===== config.mk =====
export PLATFORM = asap7
export DESIGN_NAME = uart_rx_cfg
export DESIGN_NICKNAME = d
export VERILOG_FILES = /design/src/rtl/uart_pkg.sv /design/src/rtl/uart_baud_tick.sv /design/src/rtl/uart_rx_cfg.sv
export SDC_FILE = /design/constraint.sdc
export NUM_CORES = 1
export LEC_CHECK = 0
export ABC_AREA = 1
export ABC_CLOCK_PERIOD_IN_PS = 759
export BUFFER_PORTS_ARGS = -buffer_cell BUFx4_ASAP7_75t_R
export CORE_AREA = 1 1 13.9 14.1
export CORNER = TC
export DETAILED_ROUTE_END_ITERATION = 7
export DIE_AREA = 0 0 14.9 15.1
export HOLD_SLACK_MARGIN = 10.0
export PLACE_DENSITY = 0.54
export SLEW_MARGIN = 0
export SYNTH_ARGS = -nofsm -noshare
export SYNTH_HDL_FRONTEND = slang
export SYNTH_SLANG_ARGS = --single-unit

===== constraint.sdc =====
# times in ps, capacitances in fF
create_clock -name clk -period 759 [get_ports clk]
set_clock_uncertainty 10 [all_clocks]
set_input_delay 151.8 -clock clk [delete_from_list [all_inputs] [get_ports clk]]
set_output_delay 151.8 -clock clk [all_outputs]
set_load 10 [all_outputs]

===== src/rtl/uart_pkg.sv =====
// ============================================================================
// Module : uart_pkg
// Brief  : Shared types and legal parameter limits for the UART receiver.
// Rev    : 1.0
// ============================================================================
`default_nettype none

package uart_pkg;

    typedef enum logic [2:0] {
        ST_IDLE   = 3'd0,
        ST_START  = 3'd1,
        ST_DATA   = 3'd2,
        ST_PARITY = 3'd3,
        ST_STOP   = 3'd4
    } uart_state_e;

    localparam int c_DATA_BITS_MIN = 5;
    localparam int c_DATA_BITS_MAX = 8;
    localparam int c_OVS_MIN       = 8;
    localparam int c_OVS_MAX       = 32;

    function automatic logic maj3(input logic a, input logic b, input logic c);
        return (a & b) | (a & c) | (b & c);
    endfunction

endpackage

`default_nettype wire


===== src/rtl/uart_baud_tick.sv =====
// ============================================================================
// Module : uart_baud_tick
// Brief  : Oversample tick generator, one pulse every max(div,1) clk cycles.
// Rev    : 1.0
// ============================================================================
`default_nettype none

module uart_baud_tick #(
    parameter int DIV_W = 16
) (
    input  logic             clk,
    input  logic             rst,
    input  logic             restart,
    input  logic [DIV_W-1:0] div,
    output logic             tick
);

    logic [DIV_W-1:0] r_cnt;
    logic [DIV_W-1:0] w_last;

    // A divisor of zero behaves exactly like a divisor of one.
    assign w_last = (div == '0) ? '0 : div - DIV_W'(1);

    always_ff @(posedge clk) begin
        if (rst || restart) begin
            r_cnt <= '0;
            tick  <= 1'b0;
        end else if (r_cnt == w_last) begin
            r_cnt <= '0;
            tick  <= 1'b1;
        end else begin
            r_cnt <= r_cnt + DIV_W'(1);
            tick  <= 1'b0;
        end
    end

endmodule

`default_nettype wire


===== src/rtl/uart_rx_cfg.sv =====
// ============================================================================
// Module : uart_rx_cfg
// Brief  : Runtime-configurable oversampling UART receiver with valid/ready out.
// Rev    : 1.0
// ============================================================================
`default_nettype none

module uart_rx_cfg
    import uart_pkg::*;
#(
    parameter int DATA_BITS = 8,
    parameter int OVS       = 16,
    parameter int DIV_W     = 16
) (
    input  logic             clk,
    input  logic             rst,
    input  logic             i_rx,
    input  logic [DIV_W-1:0] i_div,
    input  logic             i_parity_en,
    input  logic             i_parity_odd,
    input  logic             i_stop2,
    output logic             o_valid,
    input  logic             i_ready,
    output logic [7:0]       o_data,
    output logic             o_frame_err,
    output logic             o_parity_err,
    output logic             o_overrun
);

    localparam int c_CNT_W = $clog2(OVS);
    localparam logic [c_CNT_W-1:0] c_SAMP0     = c_CNT_W'(OVS/2 - 1);
    localparam logic [c_CNT_W-1:0] c_SAMP1     = c_CNT_W'(OVS/2);
    localparam logic [c_CNT_W-1:0] c_SAMP2     = c_CNT_W'(OVS/2 + 1);
    localparam logic [c_CNT_W-1:0] c_LAST_TICK = c_CNT_W'(OVS - 1);
    localparam logic [2:0]         c_LAST_BIT  = 3'(DATA_BITS - 1);

    logic                 r_rx_s1, r_rx_s2;
    uart_state_e          r_state;
    logic [c_CNT_W-1:0]   r_tick_cnt;
    logic [1:0]           r_samp;
    logic [2:0]           r_bit_idx;
    logic                 r_stop_idx;
    logic [DATA_BITS-1:0] r_shift;
    logic                 r_par_acc, r_perr, r_ferr;
    logic [DIV_W-1:0]     r_div;
    logic                 r_par_en, r_par_odd, r_stop2;

    logic w_tick, w_restart, w_maj, w_mid, w_end, w_ferr_now;

    always_ff @(posedge clk) begin
        if (rst) begin
            r_rx_s1 <= 1'b1;
            r_rx_s2 <= 1'b1;
        end else begin
            r_rx_s1 <= i_rx;
            r_rx_s2 <= r_rx_s1;
        end
    end

    assign w_restart  = (r_state == ST_IDLE) && !r_rx_s2;
    assign w_maj      = maj3(r_samp[0], r_samp[1], r_rx_s2);
    assign w_mid      = w_tick && (r_tick_cnt == c_SAMP2);
    assign w_end      = w_tick && (r_tick_cnt == c_LAST_TICK);
    assign w_ferr_now = r_ferr | ~w_maj;

    uart_baud_tick #(.DIV_W(DIV_W)) u_tick (
        .clk     (clk),
        .rst     (rst),
        .restart (w_restart),
        .div     (r_div),
        .tick    (w_tick)
    );

    always_ff @(posedge clk) begin
        if (rst) begin
            r_state      <= ST_IDLE;
            r_tick_cnt   <= '0;
            r_samp       <= '0;
            r_bit_idx    <= '0;
            r_stop_idx   <= 1'b0;
            r_shift      <= '0;
            r_par_acc    <= 1'b0;
            r_perr       <= 1'b0;
            r_ferr       <= 1'b0;
            r_div        <= '0;
            r_par_en     <= 1'b0;
            r_par_odd    <= 1'b0;
            r_stop2      <= 1'b0;
            o_valid      <= 1'b0;
            o_data       <= '0;
            o_frame_err  <= 1'b0;
            o_parity_err <= 1'b0;
            o_overrun    <= 1'b0;
        end else begin
            o_overrun <= 1'b0;
            if (o_valid && i_ready)
                o_valid <= 1'b0;

            if (r_state != ST_IDLE && w_tick) begin
                r_tick_cnt <= (r_tick_cnt == c_LAST_TICK) ? '0 : r_tick_cnt + c_CNT_W'(1);
                if (r_tick_cnt == c_SAMP0) r_samp[0] <= r_rx_s2;
                if (r_tick_cnt == c_SAMP1) r_samp[1] <= r_rx_s2;
            end

            case (r_state)
                ST_IDLE: begin
                    if (!r_rx_s2) begin
                        r_state    <= ST_START;
                        r_tick_cnt <= '0;
                        r_bit_idx  <= '0;
                        r_stop_idx <= 1'b0;
                        r_par_acc  <= 1'b0;
                        r_perr     <= 1'b0;
                        r_ferr     <= 1'b0;
                        r_div      <= i_div;
                        r_par_en   <= i_parity_en;
                        r_par_odd  <= i_parity_odd;
                        r_stop2    <= i_stop2;
                    end
                end
                ST_START: begin
                    if (w_mid && w_maj)
                        r_state <= ST_IDLE;
                    else if (w_end)
                        r_state <= ST_DATA;
                end
                ST_DATA: begin
                    if (w_mid) begin
                        r_shift   <= {w_maj, r_shift[DATA_BITS-1:1]};
                        r_par_acc <= r_par_acc ^ w_maj;
                    end
                    if (w_end) begin
                        if (r_bit_idx == c_LAST_BIT)
                            r_state <= r_par_en ? ST_PARITY : ST_STOP;
                        else
                            r_bit_idx <= r_bit_idx + 3'd1;
                    end
                end
                ST_PARITY: begin
                    if (w_mid)
                        r_perr <= r_par_acc ^ w_maj ^ r_par_odd;
                    if (w_end)
                        r_state <= ST_STOP;
                end
                ST_STOP: begin
                    // Finishing at mid-stop leaves half a bit to catch the next start edge.
                    if (w_mid) begin
                        if (r_stop_idx == r_stop2) begin
                            r_state <= ST_IDLE;
                            if (!o_valid || i_ready) begin
                                o_valid      <= 1'b1;
                                o_data       <= 8'(r_shift);
                                o_frame_err  <= w_ferr_now;
                                o_parity_err <= r_perr;
                            end else begin
                                o_overrun <= 1'b1;
                            end
                        end else begin
                            r_ferr <= w_ferr_now;
                        end
                    end
                    if (w_end && (r_stop_idx != r_stop2))
                        r_stop_idx <= 1'b1;
                end
                default: r_state <= ST_IDLE;
            endcase
        end
    end

endmodule

`default_nettype wire


==> impl_metrics.yaml, run 1 <==
floorplan:
  core_um2: 167
  dieHeight_um: 15.1
  start_util_pct: 38.0
  rows: 48
  ioPinCount: 35
  dieArea_um2: 225
  die_x_um: 14.9
timing:
  fin_setup_tns_ps: 0
  final-hold-violation-count: 0
  timing.final.crit_share_pct: 66.3
  rsz0062_at_grt: "no"
  period_minus_slack_ps: 504
  maxSlewHeadroom_pct: 17.4
  maxClockFrequency_mhz: 1990
  tightest_slew_ps: 264
  fin_hold_ws_ps: 35.7
  slew_violations: 0
  setup_viol: 0
cells_and_area:
  finalNetCount: 556
  fin_util_pct: 42.3
  syn_to_final_growth_pct: 11.4
  instances_no_fill: 634
  drive_gt1_share_pct: 34.6
  n_antenna_cell: 0
detailed_routing:
  ant_nets: 0
  drcViolationCount: 0
  drt_first_iter_violations: 46
  routedWlPerCell_um: 1.70
  wl_m4_um: 60
  m3WireLength_um: 509
  drt-pass1-iter-count: 3
  wl_m2_um: 474
  vias: 3903
  vias_per_cell: 6.16
  wl_um: 1080
yosys:
  synth_simple_gate_area_share_pct: 29.0
  synth_xor_area_share_pct: 9.64
  synth_comb_area_leader: "simple AND/OR/NAND/NOR gates"
  synth_top_flop_cell: "DFFHQNx1"
  synth_warnings: 1
  synthesis.instances: 501
  synth_cell_types: 30
  avgSynthCellArea_um2: 0.126
  yosysSeqAreaShare_pct: 34.1
  synth_fa_ha_area_share_pct: 0.207
  synthTopCellsByArea: "DFFHQNx1, NAND2x1, XOR2x2, OA21x2, NOR2x1"
  async_flop_share_pct: 0
  synth_top_area_share_pct: 34.1
  yosys.area.top_type: "DFFHQNx1"
  syn_area_um2: 63.2
  ys_ff_latch: 74
  synth_compound_area_share_pct: 19.8
  synth_nets: 524
grt:
  grt_pass1_vias: 3833
  grt_pass1_wl_um: 1780
  grt_max_degree: 32
  gr-total-overflow: 0
  grt_usage_pct: 6.15
worst_setup_path:
  critPathRequiredTime_ps: 806
  critPathCaptureType: "flip-flop"
  worstPathArrival_ps: 551
  crit_family: "simple AND/OR/NAND/NOR gates"
  path_max_fanout: 16
  crit_path_max_incr_delay_ps: 117
  rr_startpoint: "r_div[0]"
  setup.worst_path.start: "r_div[0]"
  cpMaxStageDelayCell: "OAI21x1"
  critPathBufInv: 0
  crit_type: "flip-flop to flip-flop"
  path_cells: "NAND2x2, NOR2x2, NAND2x2, NOR2x2, NAND2x2, NAND2x1, XOR2x2, NAND2x1, NOR2x1, NAND2x1, OAI21x1, NOR2x1"
  start_kind: "flip-flop"
power:
  ir_drop_v: 0.00143
  switching_power_uw: 173
  p_int_uw: 261
  comb_power_share_pct: 48.8
  pwr-share-clk_pct: 20.2
  p_total_uw: 434
  p_per_area_nw_per_um2: 6160
  p_leak_uw: 0.0628
  pwr-share-seq_pct: 31.0
  switching_share_pct: 39.9
cts:
  cts_tree: "built"
  clock-root-buffer: "BUFx4"
  cts_resized: 0
  clk_path_buf_depth: 2
  cts_buffers: 9
  clk_latency_ps: 66
  post-cts-setup-buffers: 0
  cts_max_level: 3
  cts_sinks: 74
  hold_buffers: 0
  clk_pin_slew_ps: 28
min_path:
  worst_hold_startpoint: "r_rx_s1"
  min_path_type: "flip-flop to flip-flop"
status:
  outcome: "completed"
place:
  hpwl_um: 844
  numPortBuffers: 34
  placedCellCount: 618
  gp_congestion: 0.528
job:
  max-cap-violations: 0
-- cell families (layout without fill, tap and decap cells) --
logic type	after synthesis	count (layout)
flops	74	74
simple gates	185	185
fa+ha+maj	1	1
buf+inv	88	125
xor+xnor	38	38
compound gates	115	115
-- placed cells by master (no fill, tap or decap) --
master	n
AND5x1	2
OR3x1	10
BUFx24	1
NAND2x1	73
INVx5	1
XOR2x2	34
NOR2x1	44
DFFHQNx1	74
AND4x1	2
OA21x2	43
INVx1	73
NOR2x2	12
INVx6	2
NOR3x2	1
BUFx3	2
OR5x1	1
BUFx4	43
OR2x2	3
OA211x2	22
AOI22x1	4
AOI21x1	15
MAJx2	1
INVx3	1
AO21x1	16
XNOR2x2	4
AND3x1	12
NAND3x1	2
NAND2x2	6
CKINVDCx5p33	1
BUFx2	1
OAI21x1	14
AOI211x1	1
NOR3x1	9
AND2x2	8
-- per-stage QoR --
stage                     instance area [um2]  setup slack [ps]
after floorplan                          63.2               341
after global placement                   68.3               268
after detailed placement                 68.3               260
after CTS                                70.5               251
after global routing                     70.5               231
final                                    70.5               255
-- metal layers --
layer / up-vias / track usage [%] / part of all wire (%)
M1: 1671 / - / -
M2: 2076 / 13.7 / 44
M3: 122 / 11.9 / 47
M4: 34 / 2.34 / 5.6
M5: 0 / 2.08 / 3.1
M6: 0 / 0 / 0
M7: - / 0 / 0
-- path summary, 6_finish.rpt --
| check | endpoint | slack (ps) | cells past startpoint |
|---|---|---|---|
| hold / removal | r_rx_s2 | 36 | 1 |
| hold reg to reg | r_rx_s2 | 36 | 1 |
| setup reg to reg | u_tick.r_cnt[14] | 255 | 12 |
| setup / recovery | u_tick.r_cnt[14] | 255 | 12 |
-- synth_stat cells, types with 2 or more instances --
cell type / instances
OA211x2: 22
NOR2x2: 12
XOR2x2: 34
NOR3x1: 9
NOR2x1: 44
INVx1: 73
AND5x1: 2
OR3x1: 10
AND3x1: 12
OAI21x1: 14
AOI21x1: 15
OA21x2: 43
AO21x1: 16
NAND3x1: 2
AND2x2: 8
NAND2x1: 73
NAND2x2: 6
XNOR2x2: 4
AOI22x1: 4
DFFHQNx1: 74
AND4x1: 2
BUFx2: 12
OR2x2: 3
-- state kept, by name (all words and copies together) (netlist names), 2 cells and up --
signal        count
o_data            8
r_bit_idx         3
r_div            16
r_samp            2
r_shift           8
r_state           3
r_tick_cnt        4
u_tick.r_cnt     16
-- power groups by stage --
stage	Combinational (uW)	Clock (uW)	Sequential [uW]
after global placement	213	0	140
after CTS	214	88.9	135
after global routing	223	92.9	135
final	212	87.4	135
after detailed placement	214	0	140
after floorplan	197	0	138
-- layout make-up --
| type | instances | area [um2] |
|---|---|---|
| clock buffers | 11 | 1.43 |
| multi-input cells | 339 | 37.1 |
| well taps | 96 | 2.80 |
| inverters | 73 | 3.19 |
| clock inverters | 5 | 0.729 |
| fillers | 853 | 96.1 |
| flip-flops and latches | 74 | 21.6 |
| repair buffers | 36 | 3.65 |
Note: power is estimated with default switching activity, not from simulation.
==> run 2, diff against run 1 <==
--- a/config.mk
+++ b/config.mk
@@ -6,14 +6,14 @@
 export NUM_CORES = 1
 export LEC_CHECK = 0
 export ABC_AREA = 1
-export ABC_CLOCK_PERIOD_IN_PS = 759
+export ABC_CLOCK_PERIOD_IN_PS = 410
 export BUFFER_PORTS_ARGS = -buffer_cell BUFx4_ASAP7_75t_R
 export CORE_AREA = 1 1 13.9 14.1
 export CORNER = TC
 export DETAILED_ROUTE_END_ITERATION = 7
 export DIE_AREA = 0 0 14.9 15.1
 export HOLD_SLACK_MARGIN = 10.0
-export PLACE_DENSITY = 0.54
+export PLACE_DENSITY = 0.56
 export SLEW_MARGIN = 0
 export SYNTH_ARGS = -nofsm -noshare
 export SYNTH_HDL_FRONTEND = slang
==> constraint.sdc (replaced) <==
# times in ps, capacitances in fF
create_clock -name clk -period 410 [get_ports clk]
set_clock_uncertainty 10 [all_clocks]
set_input_delay 82 -clock clk [delete_from_list [all_inputs] [get_ports clk]]
set_output_delay 82 -clock clk [all_outputs]
set_load 10 [all_outputs]
==> impl_metrics.yaml, run 2 (synthesis results as in run 1) <==
timing:
  fin_hold_ws_ps: 25.1
  setup_viol: 0
  rsz0062_at_grt: "no"
  maxSlewHeadroom_pct: 65.7
  period_minus_slack_ps: 388
  tightest_slew_ps: 110
  final-hold-violation-count: 0
  slew_violations: 0
  timing.final.crit_share_pct: 94.7
  maxClockFrequency_mhz: 2580
detailed_routing:
  vias: 4028
  wl_um: 1090
  drt-pass1-iter-count: 3
  drt_first_iter_violations: 53
  wl_m4_um: 54
  ant_nets: 0
  drcViolationCount: 0
  routedWlPerCell_um: 1.68
  m3WireLength_um: 532
  vias_per_cell: 6.19
  wl_m2_um: 473
cts:
  cts_sinks: 74
  clk_pin_slew_ps: 29
  clk_latency_ps: 67
  cts_tree: "built"
  clock-root-buffer: "BUFx4"
  clk_path_buf_depth: 2
  hold_buffers: 0
  cts_max_level: 3
  cts_buffers: 9
cells_and_area:
  most-common-layout-cells: "INVx1, NAND2x1, DFFHQNx1, NOR2x1"
  fin_util_pct: 43.4
  n_antenna_cell: 0
  finalNetCount: 573
  top_regs: "r_div x16, u_tick.r_cnt x16"
  syn_to_final_growth_pct: 14.4
  drive_gt1_share_pct: 36.8
  instances_no_fill: 651
  fillers: 842
grt:
  gr-total-overflow: 0
  m2_usage_pct: 13.9
  m4_usage_pct: 1.98
  use_m3_pct: 12.5
  grt_max_degree: 33
  globalRoute.busiestLayer: "M2"
  grt_pass1_wl_um: 1830
  grt_usage_pct: 6.24
  grt_pass1_vias: 3920
place:
  numPortBuffers: 34
  hpwl_um: 857
  placedCellCount: 631
  gp_congestion: 0.531
power:
  p_per_area_nw_per_um2: 11400
  p_leak_uw: 0.0658
  ir_drop_v: 0.00275
  p_total_uw: 827
worst_setup_path:
  crit_type: "flip-flop to flip-flop"
  start_kind: "flip-flop"
  path_max_fanout: 16
  critPathRequiredTime_ps: 452
  critPathCaptureType: "flip-flop"
  worstPathArrival_ps: 430
floorplan:
  core_um2: 167
  dieArea_um2: 225
  dieHeight_um: 15.1
  die_x_um: 14.9
  start_util_pct: 38.0
  ioPinCount: 35
  rows: 48
job:
  max-cap-violations: 0
min_path:
  min_path_type: "input pin to flip-flop"
status:
  outcome: "completed"
run 2: critical path, stage by stage, from the launching register on:
cell and delay (ps):
DFFHQNx2 77, NAND2x1 20, NOR2x1 21, NAND2x2 18, BUFx3 28, NOR3x2 28
NOR2x1 27, XOR2x2 33, NAND2x1 14, NOR2x1 12, NAND2x1 15, OAI21x1 12
BUFx6f 35, NOR2x1 16
run 2: area by class of cell:
class | instances | area (um2) | area share, %
Tap cell | 96 | 2.80 | 3.87
Sequential cell | 74 | 21.6 | 29.8
Multi-Input combinational cell | 339 | 37.1 | 51.2
Clock inverter | 6 | 1.08 | 1.49
Clock buffer | 10 | 1.36 | 1.87
Timing Repair Buffer | 53 | 5.25 | 7.26
Inverter | 73 | 3.19 | 4.41
run 2: worst paths after layout:
kind                                from          endpoint  slack [ps]  depth (start not counted)
worst min-delay path                 rst        r_state[1]          25                          2
worst max-delay path            r_div[4]  u_tick.r_cnt[12]          22                         13
worst min register to register   r_rx_s1           r_rx_s2          36                          1
worst max register to register  r_div[4]  u_tick.r_cnt[12]          22                         13
run 2: metrics by stage:
step           setup WS [ps]  setup TNS (ps)  instance area (um2)
6_report                21.8               0                 72.3
5_1_grt                 3.07               0                 72.3
2_1_floorplan          -7.81           -78.1                 63.2
4_1_cts                 15.1               0                 72.0
3_3_place_gp            21.7               0                 69.5
3_5_place_dp            15.2               0                 69.5
run 2: layer usage:
metal / vias up / part of all wire (%)
M1: 1705 / -
M2: 2180 / 43
M3: 115 / 49
M4: 28 / 4.9
M5: 0 / 2.9
M6: 0 / 0
M7: - / 0
run 2: power by group:
group / internal, uW / switching (uW)
clock network: 73.9 / 90.8
registers: 233 / 12.9
logic: 191 / 225
total: 498 / 329
run 2: timing repair:
item	4_1_cts	5_1_grt
endpoints found under the setup margin	0	8
gates resized for setup	0	1
hold endpoints to repair	0	0
setup buffers	0	4
==> run 3, diff against run 2 <==
--- a/config.mk
+++ b/config.mk
@@ -14,6 +14,7 @@
 export DIE_AREA = 0 0 14.9 15.1
 export HOLD_SLACK_MARGIN = 10.0
 export PLACE_DENSITY = 0.56
+export RECOVER_POWER = 50
 export SLEW_MARGIN = 0
 export SYNTH_ARGS = -nofsm -noshare
 export SYNTH_HDL_FRONTEND = slang
==> impl_metrics.yaml, run 3 (synthesis results as in run 1) <==
worst_setup_path:
  r2r_end: "u_tick.r_cnt[1]"
  crit_cells: 13
  r2r_setup_slack_ps: 23
  path_max_fanout: 16
  crit_path_max_incr_delay_ps: 77
  critPathCaptureType: "flip-flop"
  rr_startpoint: "r_div[4]"
  start_kind: "flip-flop"
  critPathRequiredTime_ps: 452
  crit_family: "simple AND/OR/NAND/NOR gates"
  cpMaxStageDelayCell: "DFFHQNx2"
  crit_type: "flip-flop to flip-flop"
  cpMostUsedCell: "NOR2x1"
  critPathBufInv: 2
  worstRegToRegCells: 13
  worstPathArrival_ps: 429
  path_cells: "NAND2x1, NOR2x1, NAND2x2, BUFx3, NOR3x2, NOR2x1, XOR2x2, NAND2x1, NOR2x1, NAND2x1, OAI21x1, BUFx6f, NOR2x1"
min_path:
  min_path_type: "input pin to flip-flop"
  hold_depth: 2
  worst_hold_startpoint: "rst"
  min_to: "r_state[1]"
cts:
  clock-root-buffer: "BUFx4"
  cts_buffers: 9
  hold_buffers: 0
  cts_sinks: 74
  clk_pin_slew_ps: 29
  clk_path_buf_depth: 2
  cts_max_level: 3
  clk_latency_ps: 67
  cts_tree: "built"
place:
  numPortBuffers: 34
  hpwl_um: 857
  gp_congestion: 0.531
  placedCellCount: 631
power:
  switching_power_uw: 328
  ir_drop_v: 0.00275
  pwr-share-clk_pct: 19.9
  comb_power_share_pct: 50.3
  switching_share_pct: 39.8
  pwr-share-seq_pct: 29.8
  p_leak_uw: 0.0645
  p_int_uw: 498
  p_per_area_nw_per_um2: 11500
grt:
  grt_pass1_wl_um: 1830
  grt_max_degree: 33
  grt_pass1_vias: 3920
  grt_usage_pct: 6.24
  gr-total-overflow: 0
detailed_routing:
  ant_nets: 0
  m3WireLength_um: 531
  vias_per_cell: 6.15
  wl_um: 1090
  routedWlPerCell_um: 1.68
  vias: 4005
  wl_m2_um: 472
  drt-pass1-iter-count: 3
  drt_first_iter_violations: 45
  wl_m4_um: 56
  drcViolationCount: 0
cells_and_area:
  finalNetCount: 573
  n_antenna_cell: 0
  fillers: 852
  syn_to_final_growth_pct: 13.8
  top_regs: "r_div x16, u_tick.r_cnt x16"
  most-common-layout-cells: "INVx1, NAND2x1, DFFHQNx1, NOR2x1, OA21x2"
  fin_util_pct: 43.2
  instances_no_fill: 651
  drive_gt1_share_pct: 36.8
floorplan:
  start_util_pct: 38.0
  dieHeight_um: 15.1
  core_um2: 167
  ioPinCount: 35
  rows: 48
  die_x_um: 14.9
  dieArea_um2: 225
timing:
  maxClockFrequency_mhz: 2580
  slew_violations: 0
  rsz0062_at_grt: "no"
  maxSlewHeadroom_pct: 64.3
  setup_viol: 0
  final-hold-violation-count: 0
  period_minus_slack_ps: 387
  timing.final.crit_share_pct: 94.4
  tightest_slew_ps: 114
status:
  outcome: "completed"
job:
  max-cap-violations: 0
[run 3: cell types whose count changed in the layout (fill, tap and decap cells not counted)]
cell,previous run,this run
BUFx2,0,14
BUFx4,43,31
BUFx3,17,15
[run 3: worst max path at each step]
stage,startpoint,end
2_1_floorplan,r_div[0],u_tick.r_cnt[10]
3_3_place_gp,r_div[3],u_tick.r_cnt[1]
3_5_place_dp,r_div[3],u_tick.r_cnt[1]
4_1_cts,r_div[3],u_tick.r_cnt[1]
5_1_grt,r_div[8],u_tick.r_cnt[1]
6_report,r_div[4],u_tick.r_cnt[1]
[run 3: per-layer routing]
| metal | vias up | track usage [%] | part of all wire [%] |
|---|---|---|---|
| M1 | 1705 | - | - |
| M3 | 111 | 12.5 | 49 |
| M5 | 0 | 1.95 | 2.8 |
| M2 | 2161 | 13.9 | 43 |
| M7 | - | 0 | 0 |
| M4 | 28 | 1.98 | 5.1 |
| M6 | 0 | 0 | 0 |
[run 3: what timing repair did]
action                                  in CTS  in global routing
setup buffers                                0                  4
endpoints found under the setup margin       0                  8
gates resized for setup                      0                  1
[run 3: per-stage QoR]
| stage | hold slack (ps) | instance area, um2 | TNS (ps) | setup WS [ps] | power (uW) |
|---|---|---|---|---|---|
| after detailed placement | 36.4 | 69.5 | 0 | 15.2 | 668 |
| after floorplan | 35.7 | 63.2 | -78.1 | -7.81 | 621 |
| after global placement | 36.0 | 69.5 | 0 | 21.7 | 666 |
| after CTS | 22.8 | 72.0 | 0 | 15.1 | 827 |
| after global routing | 25.1 | 72.0 | 0 | 2.92 | 860 |
| final | 26.1 | 72.0 | 0 | 22.9 | 826 |
[run 3: power by group through the flow]
stage / clock network (uW) / registers [uW] / logic, uW
after floorplan: 0 / 256 / 366
after global placement: 0 / 256 / 410
after detailed placement: 0 / 256 / 412
after CTS: 168 / 246 / 413
after global routing: 174 / 247 / 439
final: 164 / 246 / 416
[run 3: final cells by class]
| type | count | area, um2 | share of cell area [%] |
|---|---|---|---|
| tap | 96 | 2.80 | 3.89 |
| timing repair buffer | 53 | 4.87 | 6.77 |
| clock inverter | 6 | 1.08 | 1.50 |
| inverter | 73 | 3.19 | 4.44 |
| sequential | 74 | 21.6 | 30.0 |
| clock buffer | 10 | 1.36 | 1.88 |
| multi-input combinational | 339 | 37.1 | 51.5 |
